===== config.mk =====
export PLATFORM = asap7
export DESIGN_NAME = spi_config_master_flat
export DESIGN_NICKNAME = d
export VERILOG_FILES = /design/src/rtl/spi_config_pkg.sv /design/src/rtl/spi_config_master_if.sv /design/src/rtl/spi_config_master_sck_timer.sv /design/src/rtl/spi_config_master.sv /design/src/flat_wrapper.sv
export SDC_FILE = /design/constraint.sdc
export NUM_CORES = 1
export LEC_CHECK = 0
export BUFFER_PORTS_ARGS = -buffer_cell BUFx4_ASAP7_75t_R
export CAP_MARGIN = 20
export CELL_PAD_IN_SITES_DETAIL_PLACEMENT = 0
export CELL_PAD_IN_SITES_GLOBAL_PLACEMENT = 1
export CORE_MARGIN = 1.2
export CORE_UTILIZATION = 49
export CORNER = TC
export CTS_BUF_LIST = BUFx4_ASAP7_75t_R
export CTS_CLUSTER_DIAMETER = 40
export DETAILED_ROUTE_END_ITERATION = 10
export GPL_TIMING_DRIVEN = 1
export HOLD_SLACK_MARGIN = 15.0
export PLACE_DENSITY_LB_ADDON = 0.1
export SLEW_MARGIN = 30
export SYNTH_ARGS = -nofsm -noshare
export SYNTH_HDL_FRONTEND = slang
export SYNTH_HIERARCHICAL = 1
export SYNTH_MINIMUM_KEEP_SIZE = 0
export SYNTH_SLANG_ARGS = --single-unit

===== constraint.sdc =====
# times in ps, capacitances in fF
create_clock -name spi_clk -period 535 [get_ports spi_clk]
set_input_delay 26.75 -clock spi_clk [delete_from_list [all_inputs] [get_ports spi_clk]]
set_output_delay 26.75 -clock spi_clk [all_outputs]
set_load 1 [all_outputs]

===== src/rtl/spi_config_pkg.sv =====
// Shared definitions for the FM transmitter SPI configuration link: vector
// width, field map, reset defaults and the master FSM state type. Both the
// master and the slave import this package so they agree on the bit layout.
package spi_config_pkg;

  // Total configuration vector width.
  localparam int DW = 36;

  // Field positions (LSB index) and widths inside the configuration vector.
  localparam int ACC_INC_POS      = 0;
  localparam int ACC_INC_W        = 18;
  localparam int DF_INC_COEF_POS  = 18;
  localparam int DF_INC_COEF_W    = 4;
  localparam int DF_INC_FACT_POS  = 22;
  localparam int DF_INC_FACT_W    = 2;
  localparam int DAC_ENA_POS      = 24;
  localparam int DAC_ENA_W        = 5;
  localparam int DITH_FACT_POS    = 29;
  localparam int DITH_FACT_W      = 3;
  localparam int TX_ENA_POS       = 32;
  localparam int PILOT_ENA_POS    = 33;
  localparam int MUTE_POS         = 34;
  localparam int SPI_OVERRIDE_POS = 35;

  // Slave register contents after its reset.
  localparam logic [17:0] ACC_INC_DEF      = 18'h0CCCD;
  localparam logic [3:0]  DF_INC_COEF_DEF  = 4'hC;
  localparam logic [1:0]  DF_INC_FACT_DEF  = 2'h0;
  localparam logic [4:0]  DAC_ENA_DEF      = 5'h1F;
  localparam logic [2:0]  DITH_FACT_DEF    = 3'h2;
  localparam logic        TX_ENA_DEF       = 1'b0;
  localparam logic        PILOT_ENA_DEF    = 1'b0;
  localparam logic        MUTE_DEF         = 1'b0;
  localparam logic        SPI_OVERRIDE_DEF = 1'b0;

  // Decoded view of the configuration vector.
  typedef struct packed {
    logic        spi_override;
    logic        mute;
    logic        pilot_ena;
    logic        tx_ena;
    logic [2:0]  dith_fact;
    logic [4:0]  dac_ena;
    logic [1:0]  df_inc_fact;
    logic [3:0]  df_inc_coef;
    logic [17:0] acc_inc;
  } spi_config_t;

  // Master FSM states.
  typedef enum logic [2:0] {
    IDLE  = 3'd0,
    LEAD  = 3'd1,
    HIGH  = 3'd2,
    LOW   = 3'd3,
    TRAIL = 3'd4
  } spi_state_e;

  // Build a raw vector from decoded fields using the position constants.
  function automatic logic [DW-1:0] pack_config(input spi_config_t cfg);
    logic [DW-1:0] v;
    v = '0;
    v[ACC_INC_POS     +: ACC_INC_W]     = cfg.acc_inc;
    v[DF_INC_COEF_POS +: DF_INC_COEF_W] = cfg.df_inc_coef;
    v[DF_INC_FACT_POS +: DF_INC_FACT_W] = cfg.df_inc_fact;
    v[DAC_ENA_POS     +: DAC_ENA_W]     = cfg.dac_ena;
    v[DITH_FACT_POS   +: DITH_FACT_W]   = cfg.dith_fact;
    v[TX_ENA_POS]                       = cfg.tx_ena;
    v[PILOT_ENA_POS]                    = cfg.pilot_ena;
    v[MUTE_POS]                         = cfg.mute;
    v[SPI_OVERRIDE_POS]                 = cfg.spi_override;
    return v;
  endfunction

  // Split a raw vector into decoded fields using the position constants.
  function automatic spi_config_t unpack_config(input logic [DW-1:0] v);
    spi_config_t cfg;
    cfg.acc_inc      = v[ACC_INC_POS     +: ACC_INC_W];
    cfg.df_inc_coef  = v[DF_INC_COEF_POS +: DF_INC_COEF_W];
    cfg.df_inc_fact  = v[DF_INC_FACT_POS +: DF_INC_FACT_W];
    cfg.dac_ena      = v[DAC_ENA_POS     +: DAC_ENA_W];
    cfg.dith_fact    = v[DITH_FACT_POS   +: DITH_FACT_W];
    cfg.tx_ena       = v[TX_ENA_POS];
    cfg.pilot_ena    = v[PILOT_ENA_POS];
    cfg.mute         = v[MUTE_POS];
    cfg.spi_override = v[SPI_OVERRIDE_POS];
    return cfg;
  endfunction

  // Raw reset-default vector of the slave.
  function automatic logic [DW-1:0] default_config();
    spi_config_t cfg;
    cfg.acc_inc      = ACC_INC_DEF;
    cfg.df_inc_coef  = DF_INC_COEF_DEF;
    cfg.df_inc_fact  = DF_INC_FACT_DEF;
    cfg.dac_ena      = DAC_ENA_DEF;
    cfg.dith_fact    = DITH_FACT_DEF;
    cfg.tx_ena       = TX_ENA_DEF;
    cfg.pilot_ena    = PILOT_ENA_DEF;
    cfg.mute         = MUTE_DEF;
    cfg.spi_override = SPI_OVERRIDE_DEF;
    return pack_config(cfg);
  endfunction

endpackage


===== src/rtl/spi_config_master_if.sv =====
// Request/response handshake and SPI pins of the configuration master,
// bundled so the controller side and the pin side connect as one port.
interface spi_config_master_if #(
  parameter int DW = spi_config_pkg::DW
);

  logic          start;
  logic [DW-1:0] wr_data;
  logic          busy;
  logic          done;
  logic [DW-1:0] rd_data;
  logic          spi_sck;
  logic          spi_csn;
  logic          spi_mosi;
  logic          spi_miso;

  modport master (
    input  start, wr_data, spi_miso,
    output busy, done, rd_data, spi_sck, spi_csn, spi_mosi
  );

  modport slave (
    output start, wr_data, spi_miso,
    input  busy, done, rd_data, spi_sck, spi_csn, spi_mosi
  );

endinterface


===== src/rtl/spi_config_master_sck_timer.sv =====
// Phase timer for the SPI master: while a frame runs it counts CLK_DIV
// spi_clk cycles per FSM phase and flags the last cycle of each phase.
module spi_sck_timer #(
  parameter int CLK_DIV = 2
) (
  input  logic spi_clk,
  input  logic rst,
  input  logic run,
  output logic phase_end
);

  localparam int            CW   = (CLK_DIV > 1) ? $clog2(CLK_DIV) : 1;
  localparam logic [CW-1:0] LAST = CW'(CLK_DIV - 1);

  logic [CW-1:0] count;

  // Free-running modulo-CLK_DIV count while a frame is active, held at zero otherwise.
  always_ff @(posedge spi_clk or posedge rst) begin
    if (rst) begin
      count <= '0;
    end else if (!run) begin
      count <= '0;
    end else if (count == LAST) begin
      count <= '0;
    end else begin
      count <= count + CW'(1);
    end
  end

  assign phase_end = run && (count == LAST);

endmodule


===== src/rtl/spi_config_master.sv =====
// SPI initiator that writes a full configuration vector into the FM
// transmitter and captures the previous register contents from MISO.
// Frame: CSn low, DW SCK periods MSB first, CSn high; SCK idles low.
module spi_config_master #(
  parameter int DW      = spi_config_pkg::DW,
  parameter int CLK_DIV = 2
) (
  input  logic                 spi_clk,
  input  logic                 rst,
  spi_config_master_if.master  bus
);

  import spi_config_pkg::*;

  localparam int            BW       = $clog2(DW + 1);
  localparam logic [BW-1:0] LAST_BIT = BW'(DW);

  spi_state_e    state;
  logic [DW-1:0] tx_sr;
  logic [DW-1:0] rx_sr;
  logic [BW-1:0] bit_cnt;
  logic          run;
  logic          phase_end;

  assign run = (state != IDLE);

  spi_sck_timer #(
    .CLK_DIV (CLK_DIV)
  ) u_timer (
    .spi_clk   (spi_clk),
    .rst       (rst),
    .run       (run),
    .phase_end (phase_end)
  );

  // Frame sequencer: steps IDLE/LEAD/HIGH/LOW/TRAIL and drives every output from a register.
  always_ff @(posedge spi_clk or posedge rst) begin
    if (rst) begin
      state        <= IDLE;
      tx_sr        <= '0;
      rx_sr        <= '0;
      bit_cnt      <= '0;
      bus.busy     <= 1'b0;
      bus.done     <= 1'b0;
      bus.rd_data  <= '0;
      bus.spi_sck  <= 1'b0;
      bus.spi_csn  <= 1'b1;
      bus.spi_mosi <= 1'b0;
    end else begin
      bus.done <= 1'b0;
      case (state)
        IDLE: begin
          if (bus.start) begin
            // MSB goes straight onto MOSI; the rest waits in tx_sr.
            tx_sr        <= bus.wr_data << 1;
            rx_sr        <= '0;
            bit_cnt      <= '0;
            bus.busy     <= 1'b1;
            bus.spi_csn  <= 1'b0;
            bus.spi_sck  <= 1'b0;
            bus.spi_mosi <= bus.wr_data[DW-1];
            state        <= LEAD;
          end
        end
        LEAD: begin
          if (phase_end) begin
            bus.spi_sck <= 1'b1;
            bit_cnt     <= BW'(1);
            state       <= HIGH;
          end
        end
        HIGH: begin
          if (phase_end) begin
            // Falling edge: present the next bit (zero after the last one).
            bus.spi_sck  <= 1'b0;
            bus.spi_mosi <= tx_sr[DW-1];
            tx_sr        <= tx_sr << 1;
            state        <= LOW;
          end
        end
        LOW: begin
          if (phase_end) begin
            // Slave drives MISO one falling edge late, so this is its bit DW-k.
            rx_sr <= {rx_sr[DW-2:0], bus.spi_miso};
            if (bit_cnt == LAST_BIT) begin
              bus.spi_csn  <= 1'b1;
              bus.spi_mosi <= 1'b0;
              state        <= TRAIL;
            end else begin
              bus.spi_sck <= 1'b1;
              bit_cnt     <= bit_cnt + BW'(1);
              state       <= HIGH;
            end
          end
        end
        TRAIL: begin
          if (phase_end) begin
            bus.busy    <= 1'b0;
            bus.done    <= 1'b1;
            bus.rd_data <= rx_sr;
            state       <= IDLE;
          end
        end
        default: begin
          bus.busy     <= 1'b0;
          bus.spi_sck  <= 1'b0;
          bus.spi_csn  <= 1'b1;
          bus.spi_mosi <= 1'b0;
          state        <= IDLE;
        end
      endcase
    end
  end

endmodule


===== src/flat_wrapper.sv =====
// flat-port wrapper written by rule: the top's interface ports become plain ports
module spi_config_master_flat import spi_config_pkg::*;
#(
  parameter int DW      = spi_config_pkg::DW,
  parameter int CLK_DIV = 2
)
  (spi_clk, rst, bus_start, bus_wr_data, bus_spi_miso, bus_busy, bus_done, bus_rd_data, bus_spi_sck, bus_spi_csn, bus_spi_mosi);
  spi_config_master_if #(.DW(DW)) bus_i ();
  input  logic spi_clk;
  input  logic rst;
  input wire logic [$bits(bus_i.start)-1:0] bus_start;
  input wire logic [$bits(bus_i.wr_data)-1:0] bus_wr_data;
  input wire logic [$bits(bus_i.spi_miso)-1:0] bus_spi_miso;
  output wire logic [$bits(bus_i.busy)-1:0] bus_busy;
  output wire logic [$bits(bus_i.done)-1:0] bus_done;
  output wire logic [$bits(bus_i.rd_data)-1:0] bus_rd_data;
  output wire logic [$bits(bus_i.spi_sck)-1:0] bus_spi_sck;
  output wire logic [$bits(bus_i.spi_csn)-1:0] bus_spi_csn;
  output wire logic [$bits(bus_i.spi_mosi)-1:0] bus_spi_mosi;
  assign bus_i.start = bus_start;
  assign bus_i.wr_data = bus_wr_data;
  assign bus_i.spi_miso = bus_spi_miso;
  assign bus_busy = bus_i.busy;
  assign bus_done = bus_i.done;
  assign bus_rd_data = bus_i.rd_data;
  assign bus_spi_sck = bus_i.spi_sck;
  assign bus_spi_csn = bus_i.spi_csn;
  assign bus_spi_mosi = bus_i.spi_mosi;
  spi_config_master #(.DW(DW), .CLK_DIV(CLK_DIV)) u_core (.spi_clk(spi_clk), .rst(rst), .bus(bus_i));
endmodule

## Word level (Yosys, flattened, before mapping)

Cells that the tools add are included.

| storage, ports and cells | value |
|---|---|
| output and inout port bits | 41 |
| logic and storage cells | 85 |
| input port bits | 40 |
| register bits after elaboration | 123 |

| operators by class | value |
|---|---|
| $add $sub $neg | 2 |
| bitwise operators | 4 |
| reductions and logical operators | 18 |
| mux-type cells | 38 |
| eq/ne operators | 12 |

Operators by type and width:

| operator | number |
|---|---|
| two-way mux 36 bit | 4 |
| case mux 36 bit (2 select lines) | 2 |
| two-way mux 6 bit | 4 |
| two-way mux 3 bit | 6 |
| case mux 6 bit (3 select lines) | 1 |
| two-way mux 1 bit | 16 |
| case mux 3 bit (5 select lines) | 1 |
| AND reduction 5 bit | 3 |
| inequality test 2 x 1 -> 1 bit, second input constant | 5 |
| AND reduction 3 bit | 3 |
| adder 6 x 1 -> 6 bit, second input constant | 1 |
| == test 3 x 2 -> 1 bit, second input constant | 2 |
| == test 6 bit, second input constant | 1 |
| case mux 1 bit (3 select lines) | 2 |
| AND reduction 6 bit | 1 |
| nonzero test 3 bit | 2 |
| OR reduction 3 bit | 2 |
| case mux 1 bit (5 select lines) | 1 |
| inequality test 2 bit, second input constant | 2 |
| NOT 1 bit | 4 |
| case mux 1 bit (4 select lines) | 1 |
| AND reduction 4 bit | 1 |
| nonzero test 2 bit | 2 |
| == test 3 x 1 -> 1 bit, second input constant | 1 |
| other kinds (6) | 6 |

## Logic depth before layout (Yosys ltp)

Gate-level depths: netlist of run 1.

| depth | value |
|---|---|
| depth in word-level cells | 4 |
| mapped depth | 11 |
| depth with buffers taken out | 7 |

## Cells and area by module

Netlist of run 1, hierarchy kept.

By module, submodules not included:

| module | area an instance (um^2) | cells an instance | seq. area each (um^2) | times used |
|---|---|---|---|---|
| spi_config_master | 90.309 | 582 | 45.869 | 1 |
| spi_sck_timer | 0.758 | 6 | 0.379 | 1 |

## Worst setup path after synthesis of run 1

OpenSTA, ideal clock, no wires.

| timing path | value |
|---|---|
| path kind | register to register |
| from | register u_core.state[2] |
| to | register u_core.bit_cnt[5] |
| setup time | 27.9 ps |
| setup slack | 182.3 ps |
| data required time | 507.1 ps |
| arrival | 324.8 ps |
| path buffers | 2 |
| cell stages (with the launch flop) | 10 |
| clock period less this slack | 352.7 ps |
| cells stage by stage | DFFASRHQNx1 AND2x2 BUFx2 NAND2x1 AND2x4 INVx1 BUFx2 OR4x1 OR4x1 OAI21x1 |

| between the ends | value |
|---|---|
| cells in the longest elaborated chain, start to end | 4 |
| elaborated cells on any way between the ends | 12 |
| those cells by class | 6 x eq/ne; 1 x mux; 5 x reduce/logical |

RTL lines:

| item | RTL line | source |
|---|---|---|
| start: declaration | spi_config_master.sv:18 | `spi_state_e state;` |
| start signal: assignment | spi_config_master.sv:39 | `state <= IDLE;` |
| start signal: assignment | spi_config_master.sv:62 | `state <= LEAD;` |
| start signal: assignment | spi_config_master.sv:69 | `state <= HIGH;` |
| nonzero test 3 bit * | spi_config_master.sv:25 | `assign run = (state != IDLE);` |
| net u_core.run | spi_config_master.sv:22 | `logic run;` |
| logical AND 1 bit * | spi_config_master_sck_timer.sv:30 | `assign phase_end = run && (count == LAST);` |
| net u_core.phase_end | spi_config_master.sv:23 | `logic phase_end;` |
| inequality test 2 x 1 -> 1 bit (no source line) | - |  |
| AND reduction 5 bit (no source line) * | - |  |
| end signal: assignment | spi_config_master.sv:91 | `bit_cnt <= bit_cnt + BW'(1);` |
| end: declaration | spi_config_master.sv:21 | `logic [BW-1:0] bit_cnt;` |

Mark *: on every way through the listed nets, which the timed path passes. The rest lies on a longest branch.
A chain may end at the register's enable or synchronous reset.

## Worst setup path in the final report of run 1

| timing path | value |
|---|---|
| from | register u_core.state[1] |
| to | register u_core/bus.rd_data[30] (netlist name) |

| between the ends | value |
|---|---|
| cells in the longest elaborated chain, start to end | 3 |
| elaborated cells on any way between the ends | 4 |
| those cells by class | 1 x eq/ne; 3 x reduce/logical |

RTL lines:

| item | RTL line |
|---|---|
| nonzero test 3 bit | spi_config_master.sv:25 |
| logical AND 1 bit | spi_config_master_sck_timer.sv:30 |
| AND reduction 2 bit (no source line) * | - |

Every way passes the cells marked *; elsewhere a longest branch is shown, timed or not.

==> impl_results.md, run 1 <==
* Area growth syn-to-layout at 21.05%
* Number of port buffers at 80
* Final Skew at 4.907 ps
* RSZ-0062 raised after global routing: no
* Post-Syn Area per Cell at 0.1549 um^2
* Placement Rows at 49
* Outcome: finished, final reports clean
* Total length of routed wires at between 1500 and 2000 um
* CP Capture Type: flip-flop
* Count of inserted antenna diode cells at 0
* M3 wire len at between 800 and 900 um
* Type of the worst setup path: reg2reg
* Resize count post-CTS at 0
* Cell type contributing the most total cell area after synthesis: DFFASRHQNx1
* Fill cell total of the finished layout at 960
* IO Count at 81
* Worst-skew pair later-pin latency at between 70 and 80 ps
* Highest achievable clock rate at ~2700 MHz
* Max-slew violation count at 0
* Maximum VDD drop at between 1 and 1.5 mV
* Vias in the first global route at between 5000 and 6000
* Number of nets in the finished design at around 850
* Number of DRC violations after detailed routing at 0
* Sequential element share of the synthesized area at 50.78%
* Critical path fanouts, max at between 70 and 80
* Number of DRC markers in iteration 0 at 319
* Most frequent cells after synthesis: DFFASRHQNx1 (122), OAI21x1 (77), INVx1 (56)
* Area contributors post-synth: DFFASRHQNx1 (51%), OAI21x1 (9.9%), AOI21x1 (4.9%)
* Fraction of layout instances using a drive strength above 1 at 27.86%
* Total number of yosys warnings at 34
* Period Utilization, post-route at ~70%
* Power per unit of standard cell area at approximately 3600 mW/mm^2
* Cts bufs inserted at 17
* Y dimension of the die at between 15 and 20 um
* Total overflow reported by the global router at 0
* Global placement routability congestion at approximately 0.52
* Synth Cell Area at a little over 90 um^2
* Die area at 257.0 um^2
* Setup-failing EPs final at 0
* Clock Root Buffer: BUFx4
* Min-delay worst type: in2reg
* CTS HTree Levels at 4
* Post-Route Hold Slack at between 20 and 25 ps
* Worst-margin pin slew at approximately 210 ps
* Placeable Area at 179.3 um^2
* Type of origin of the critical path: flip-flop
* Yosys top cell area share at 50.78%
* Flops & latches, synth at about 120
* Clock-pin slew reported for the worst setup and hold paths after clock tree synthesis at between 20 and 25 ps
* Avg WL per Cell at about 1.9 um
* Die extent in x at between 15 and 20 um
* DRT M2 WL at between 600 and 700 um
* Arrival time at the worst endpoint at 425 ps
* 1st-pass router iterations at 4
* Data required time at the worst endpoint at around 600 ps
* Post-Synthesis Cells at around 590
* Total instance count after detailed placement at roughly 840
* Total clock sinks at ~120
* Dominant cell by count in the synthesized netlist: DFFASRHQNx1
* Final Instance Area at between 100 and 150 um^2
* Maximum capacitance violations at 0
* Via count at 6400
* Clock period minus worst slack at 369.0 ps
* Pin count of the biggest net entering global routing at 74
* Cell area after placement at between 100 and 150 um^2
* Max-Slew Margin vs Limit at 33.29%
* CTS tree: done
* Accumulated negative setup slack at 0 ps
* Vias per inst at ~7.0
* Post-synth ARST share at 100.0%
* Final Instance Count excl. Fillers at between 900 and 1000
* Estimated wirelength of the detail-placed design at about 1100 um
* Flip-flop cell with the highest count after synthesis: DFFASRHQNx1
* Cell variety after synth at 29
* DR WL M4 at roughly 130 um
* First-pass GRT wire length at roughly 2900 um
* Hold Violations, Final at 0
* Antenna violation net count after detailed routing at 0
* Maximum count of clock buffers along a single path at 2
* Total GRT Usage at under 10%
* Initial core utilization at between 50% and 60%
* Leak Pwr at around 0.094 uW
report_power, final:
part / switching, uW / leakage (uW) / internal [uW]
registers: 1.66 / 0.0213 / 190
logic: 18.1 / 0.0699 / 15.2
clock network: 106 / 0.00322 / 69.3
total: 126 / 0.0944 / 275
routing by layer:
metal | track usage, % | part of all wire [%]
M7 | 0 | 0
M6 | 0 | 0
M5 | 2.630 | 3.2
M4 | 2.470 | 7.6
M3 | 16.69 | 52
M2 | 18.46 | 37
logic make-up after synthesis:
logic type             synth area share, %
other                              0.09606
AO/OA/AOI/OAI                        21.45
buffers and inverters                8.934
AND/OR/NAND/NOR                      18.73
flip-flops                           50.78
layout make-up:
class / instances / area (um^2) / share of cell area, %
Tap cell: 98 / 2.858 / 2.592
Timing Repair Buffer: 141 / 13.75 / 12.47
Tie cell: 122 / 5.336 / 4.841
Inverter: 58 / 2.595 / 2.354
Clock buffer: 18 / 1.837 / 1.666
Sequential cell: 122 / 46.25 / 41.95
Clock inverter: 14 / 1.021 / 0.9258
Multi-Input combinational cell: 347 / 36.60 / 33.20
through the flow:
step                      power, uW  setup slack (ps)  utilization, %
after floorplan               214.4             47.48               -
after global placement        224.4             156.7           57.45
after detailed placement      225.9             151.1           57.78
after CTS                     401.9             134.8           61.20
after global routing          413.1             155.2           61.48
final                         400.7             166.0           61.48
sequential cells by signal, indices dropped and copies added (netlist names):
signal	count
u_core/rx_sr	36
u_core/bus.rd_data	36
u_core/bus.done	1
u_core/u_timer/count	1
u_core/tx_sr	35
u_core/bus.spi_mosi	1
u_core/bit_cnt	6
u_core/state	3
u_core/bus.spi_sck	1
u_core/bus.busy	1
u_core/bus.spi_csn	1
layout by cell type, fill, tap and decap left out, drive strengths merged:
| cell | netlist | layout |
|---|---|---|
| OR4 | 3 | 3 |
| OA21 | 39 | 39 |
| AO21 | 8 | 8 |
| OA22 | 1 | 1 |
| OA211 | 6 | 6 |
| NAND2 | 45 | 45 |
| OAI22 | 1 | 1 |
| AND3 | 3 | 3 |
| AOI21 | 38 | 38 |
| BUF | 59 | 159 |
| OR5 | 37 | 37 |
| DFFASRHQN | 122 | 122 |
| AND2 | 4 | 4 |
| AO22 | 1 | 1 |
| NOR2 | 3 | 3 |
| OR3 | 42 | 42 |
| OAI21 | 77 | 77 |
| AO222 | 1 | 1 |
| TIEHI | 2 | 122 |
| AND4 | 37 | 37 |
| AOI22 | 1 | 1 |
| INV | 58 | 72 |
path summary, 6_finish.rpt:
check,startpoint,end,slack [ps],cells past startpoint
setup / recovery,u_core/state[1]$_DFFE_PP0P_,u_core/bus.rd_data[30]$_DFFE_PP0P_,166,4
setup reg to reg,u_core/state[1]$_DFFE_PP0P_,u_core/bus.rd_data[30]$_DFFE_PP0P_,166,4
min in group asynchronous,rst,u_core/u_timer/count$_DFF_PP0_,29,6
hold reg to reg,u_core/tx_sr[25]$_DFFE_PP0P_,u_core/tx_sr[25]$_DFFE_PP0P_,57,1
max in group asynchronous,rst,u_core/bus.rd_data[34]$_DFFE_PP0P_,363,7
hold / removal,bus_wr_data[14],u_core/tx_sr[15]$_DFFE_PP0P_,21,5
repair_timing:
action / 4_1_cts / 5_1_grt
setup endpoints to repair: 0 / 0
hold endpoints to repair: 62 / 0
hold buffers: 45 / 0
setup buffers: 0 / 0
critical path, cell delays in order (launching register included):
cell and delay [ps]:
DFFASRHQNx1 72, BUFx3 85, AND4x1 54, BUFx6f 41
OA21x2 46
No activity file was read; power rests on OpenSTA's default activity.
==> run 2, diff against run 1 <==
Settings changed: ABC_AREA set to 1, CORE_UTILIZATION 49 to 44.
Clock period 535 ps to 320 ps, I/O delays scaled along.
==> run 2 against run 1 <==
  * Critical path depth is 4 higher
  * Area after synthesis is 4.0% higher
  * Worst hold slack worse by 3.4 ps
  * Flip-flop and latch count stayed put
  * Setup slack worse by 150 ps
  * Fmax is 21% higher
  * Synthesized cell count is 19% higher
  * Count of clock-buffer cells in the layout is 1 higher
  * Clock power is 62% higher
  * Total power grew to 4.0 times the previous value
  * Cell area is 7.8% higher
  * Critical path type unchanged
  * Critical endpoint is now u_core/bus.rd_data[21]$_DFFE_PP0P_
==> impl_results.md, run 2 <==
* Outcome: finished, final reports clean
* Synth Cell Area at 94.73 um^2 (+4.0%)
* Global placement routability congestion at 0.5182 (-0.29%)
* Maximum VDD drop at 5.714 mV (+330%)
* Number of port buffers at 80 (unchanged)
* Estimated wirelength of the detail-placed design at 1124 um (+1.8%)
* Flops & latches, synth at 122 (unchanged)
* Post-synth ARST share at 100.0% (unchanged)
* Hold Violations, Final at 0 (unchanged)
* Fraction of power consumed by sequential logic at 30.1% (-18 points)
* Number of nets in the finished design at 1027 (+21%)
* Dominant cell by count in the synthesized netlist: INVx1
* Resize count post-CTS at 0 (unchanged)
* Count of inserted antenna diode cells at 0 (unchanged)
* Total instance count after detailed placement at 983 (+17%)
* Pin count of the biggest net entering global routing at 70 (-5.4%)
* First-pass GRT wire length at 2847 um (-0.38%)
* Antenna violation net count after detailed routing at 0 (unchanged)
* Power per unit of standard cell area at 13470 mW/mm^2 (+270%)
* Initial core utilization at 45.40% (-5.4 points)
* Type of the worst setup path: reg2reg
* Flip-flop cell with the highest count after synthesis: DFFASRHQNx1
* Commonest non-fill, non-tap cell in the layout: INVx1
* Area contributors post-synth: DFFASRHQNx1 (49%), NOR2x1 (11%), AO21x1 (10%)
* Avg WL per Cell at 1.512 um (-19%)
* Hold wc startpoint: bus_wr_data[24]
* Min-delay worst type: in2reg
* Accumulated negative setup slack at 0 ps (unchanged)
* Type of origin of the critical path: flip-flop
* Design Power at 1601 uW (+300%)
* Arrival time at the worst endpoint at 372 ps (-52 ps)
* Max-slew violation count at 0 (unchanged)
* RSZ-0062 raised after global routing: no
* Max-Slew Margin vs Limit at 46.75% (+13 points)
* Cts bufs inserted at 17 (unchanged)
* CTS HTree Levels at 4 (unchanged)
* Switching fraction of total power at 47.27% (+16 points)
* Critical path fanouts, max at 25 (-66%)
* Post-Route Hold Slack at 18.07 ps (-3.367 ps)
* Combinational Power Share at 52.2% (+44 points)
* Vias per inst at 5.782 (-17%)
* Leak Pwr at 0.08532 uW (-9.6%)
* Placement Rows at 53 (+8.2%)
* Fill cell total of the finished layout at 1180 (+23%)
* Clock Root Buffer: BUFx4
* CP Capture Type: flip-flop
* Yosys top cell area share at 48.82% (-2.0 points)
* Final Instance Count excl. Fillers at 1104 (+20%)
* Cell type contributing the most total cell area after synthesis: DFFASRHQNx1
* Fraction of layout instances using a drive strength above 1 at 23.75% (-4.1 points)
* Total clock sinks at 122 (unchanged)
* Most frequent cells after synthesis: INVx1 (129), DFFASRHQNx1 (122), NOR2x1 (119)
* Number of DRC violations after detailed routing at 0 (unchanged)
* Top library cells by usage in the layout, fill and taps aside: INVx1 (127), DFFASRHQNx1 (122), TIEHIx1 (122)
* Post-Syn Area per Cell at 0.1355 um^2 (-12%)
* Maximum count of clock buffers along a single path at 2 (unchanged)
* Y dimension of the die at 17.07 um (+6.5%)
* Biggest regs: u_core/bus.rd_data: 36 flops, u_core/rx_sr: 36 flops, u_core/tx_sr: 35 flops
* 1st-pass router iterations at 3 (-1)
* Maximum capacitance violations at 0 (unchanged)
* Clock-pin slew reported for the worst setup and hold paths after clock tree synthesis at 22 ps (about the same)
* Total number of yosys warnings at 34 (unchanged)
* Area growth syn-to-layout at 25.49%
* Via count at 6383 (-0.27%)
* Final design utilization at 56.97% (-4.5 points)
* IO Count at 81 (unchanged)
* Worst setup path startpoint: u_core/state[2]$_DFFE_PP0P_
* Number of DRC markers in iteration 0 at 160 (-50%)
* Vias in the first global route at 6308 (+5.4%)
* Period Utilization, post-route at 95.61% (+27 points)
* Final Skew at 5.198 ps (+0.2918 ps)
* Total GRT Usage at 7.427% (-0.80 points)
* Worst-margin pin slew at 170.4 ps (-43.07 ps)
* Sequential element share of the synthesized area at 48.82% (-2.0 points)
* Post-Synthesis Cells at 699 (+19%)
* CTS tree: done
* Clock period minus worst slack at 305.9 ps (-63.07 ps)
* Total length of routed wires at 1669 um (-2.5%)
* Total overflow reported by the global router at 0 (unchanged)
* Worst-skew pair later-pin latency at 72 ps (about the same)
* Die extent in x at 17.07 um (+6.5%)
* Launch point of the worst reg-to-reg path: u_core/state[2]$_DFFE_PP0P_
* Placeable Area at 208.6 um^2 (+16%)
* Clock network fraction of design power at 17.7% (-26 points)
* Power spent charging and discharging nets at 756.7 uW (+500%)
* Setup-failing EPs final at 0 (unchanged)
* Die area at 291.5 um^2 (+13%)
* Cell variety after synth at 27 (-6.9%)
* Data required time at the worst endpoint at 386 ps (-204 ps)
* Cell Int Power at 844.0 uW (+210%)
* Highest achievable clock rate at 3269 MHz (+21%)
==> run 2: changes by cell type in the layout (fill, tap and decap cells not counted), sizes merged, moves of 5 or more <==
cell | previous run | this run
OA211 | 6 | 0
AND4 | 37 | 0
OR3 | 42 | 1
OR5 | 37 | 0
NAND2 | 45 | 89
NAND3 | 0 | 5
AO21 | 8 | 110
OA21 | 39 | 2
BUF | 159 | 205
AOI21 | 38 | 7
NOR2 | 3 | 124
OAI21 | 77 | 57
INV | 72 | 143
==> run 2: power groups by stage <==
| stage | Combinational (uW) | Clock, uW | Sequential [uW] |
|---|---|---|---|
| 2_1_floorplan | 780 | 0 | 486 |
| 3_3_place_gp | 802 | 0 | 492 |
| 3_5_place_dp | 813 | 0 | 492 |
| 4_1_cts | 840 | 290 | 483 |
| 5_1_grt | 882 | 303 | 488 |
| 6_report | 836 | 283 | 482 |
==> run 2: layer usage <==
layer  wire length [um]  track usage (%)  vias to the layer above
M1                    -                -                     2578
M2                  671            16.48                     3539
M3                  848            15.60                      200
M4                  102            2.311                       66
M5                   46            1.820                        0
M6                    0                0                        0
M7                    0                0                        -
==> run 2: metrics by stage <==
stage	cell area, um^2	setup WS, ps
after floorplan	100.1	0.9680
after global placement	109.5	18.60
after detailed placement	109.5	12.75
after CTS	118.6	8.707
after global routing	118.9	1.981
final	118.9	14.06
==> run 2: repair_timing <==
action | CTS | global route
endpoints found under the hold margin | 94 | 2
setup buffers | 0 | 1
endpoints found under the setup margin | 0 | 17
hold buffers | 88 | 2
==> run 2: cell type report <==
class	instances	area (um^2)	share of cell area [%]
repair buffers	186	17.00	14.30
well taps	106	3.091	2.600
tie cells	122	5.336	4.489
clock inverters	11	0.7582	0.6378
clock buffers	19	1.939	1.631
multi-input cells	406	38.64	32.50
inverters	132	5.861	4.931
flip-flops and latches	122	46.25	38.91
==> run 2: final timing paths <==
| check | end | slack, ps | cells after the start |
|---|---|---|---|
| setup / recovery | u_core/bus.rd_data[21]$_DFFE_PP0P_ | 14 | 8 |
| hold / removal | u_core/tx_sr[25]$_DFFE_PP0P_ | 18 | 6 |
| setup reg to reg | u_core/bus.rd_data[21]$_DFFE_PP0P_ | 14 | 8 |
| hold reg to reg | u_core/bus.spi_csn$_DFFE_PP1P_ | 59 | 1 |
| max in group asynchronous | u_core/tx_sr[1]$_DFFE_PP0P_ | 152 | 7 |
| min in group asynchronous | u_core/u_timer/count$_DFF_PP0_ | 31 | 7 |
==> run 2: cell families after synthesis <==
| group | Yosys count | synth area share (%) |
|---|---|---|
| flops | 122 | 48.82 |
| simple gates | 227 | 21.99 |
| other cells | 2 | 0.09235 |
| buf+inv | 169 | 10.36 |
| compound gates | 178 | 18.56 |
| xor+xnor | 1 | 0.1693 |
==> run 2: critical path: stages, from the launching register on <==
cell	delay [ps]
DFFASRHQNx1	89
NAND2x2	31
INVx2	14
NOR2x2	24
INVx2	26
NOR2x2	17
BUFx3	47
NOR2x1	19
AO21x1	24
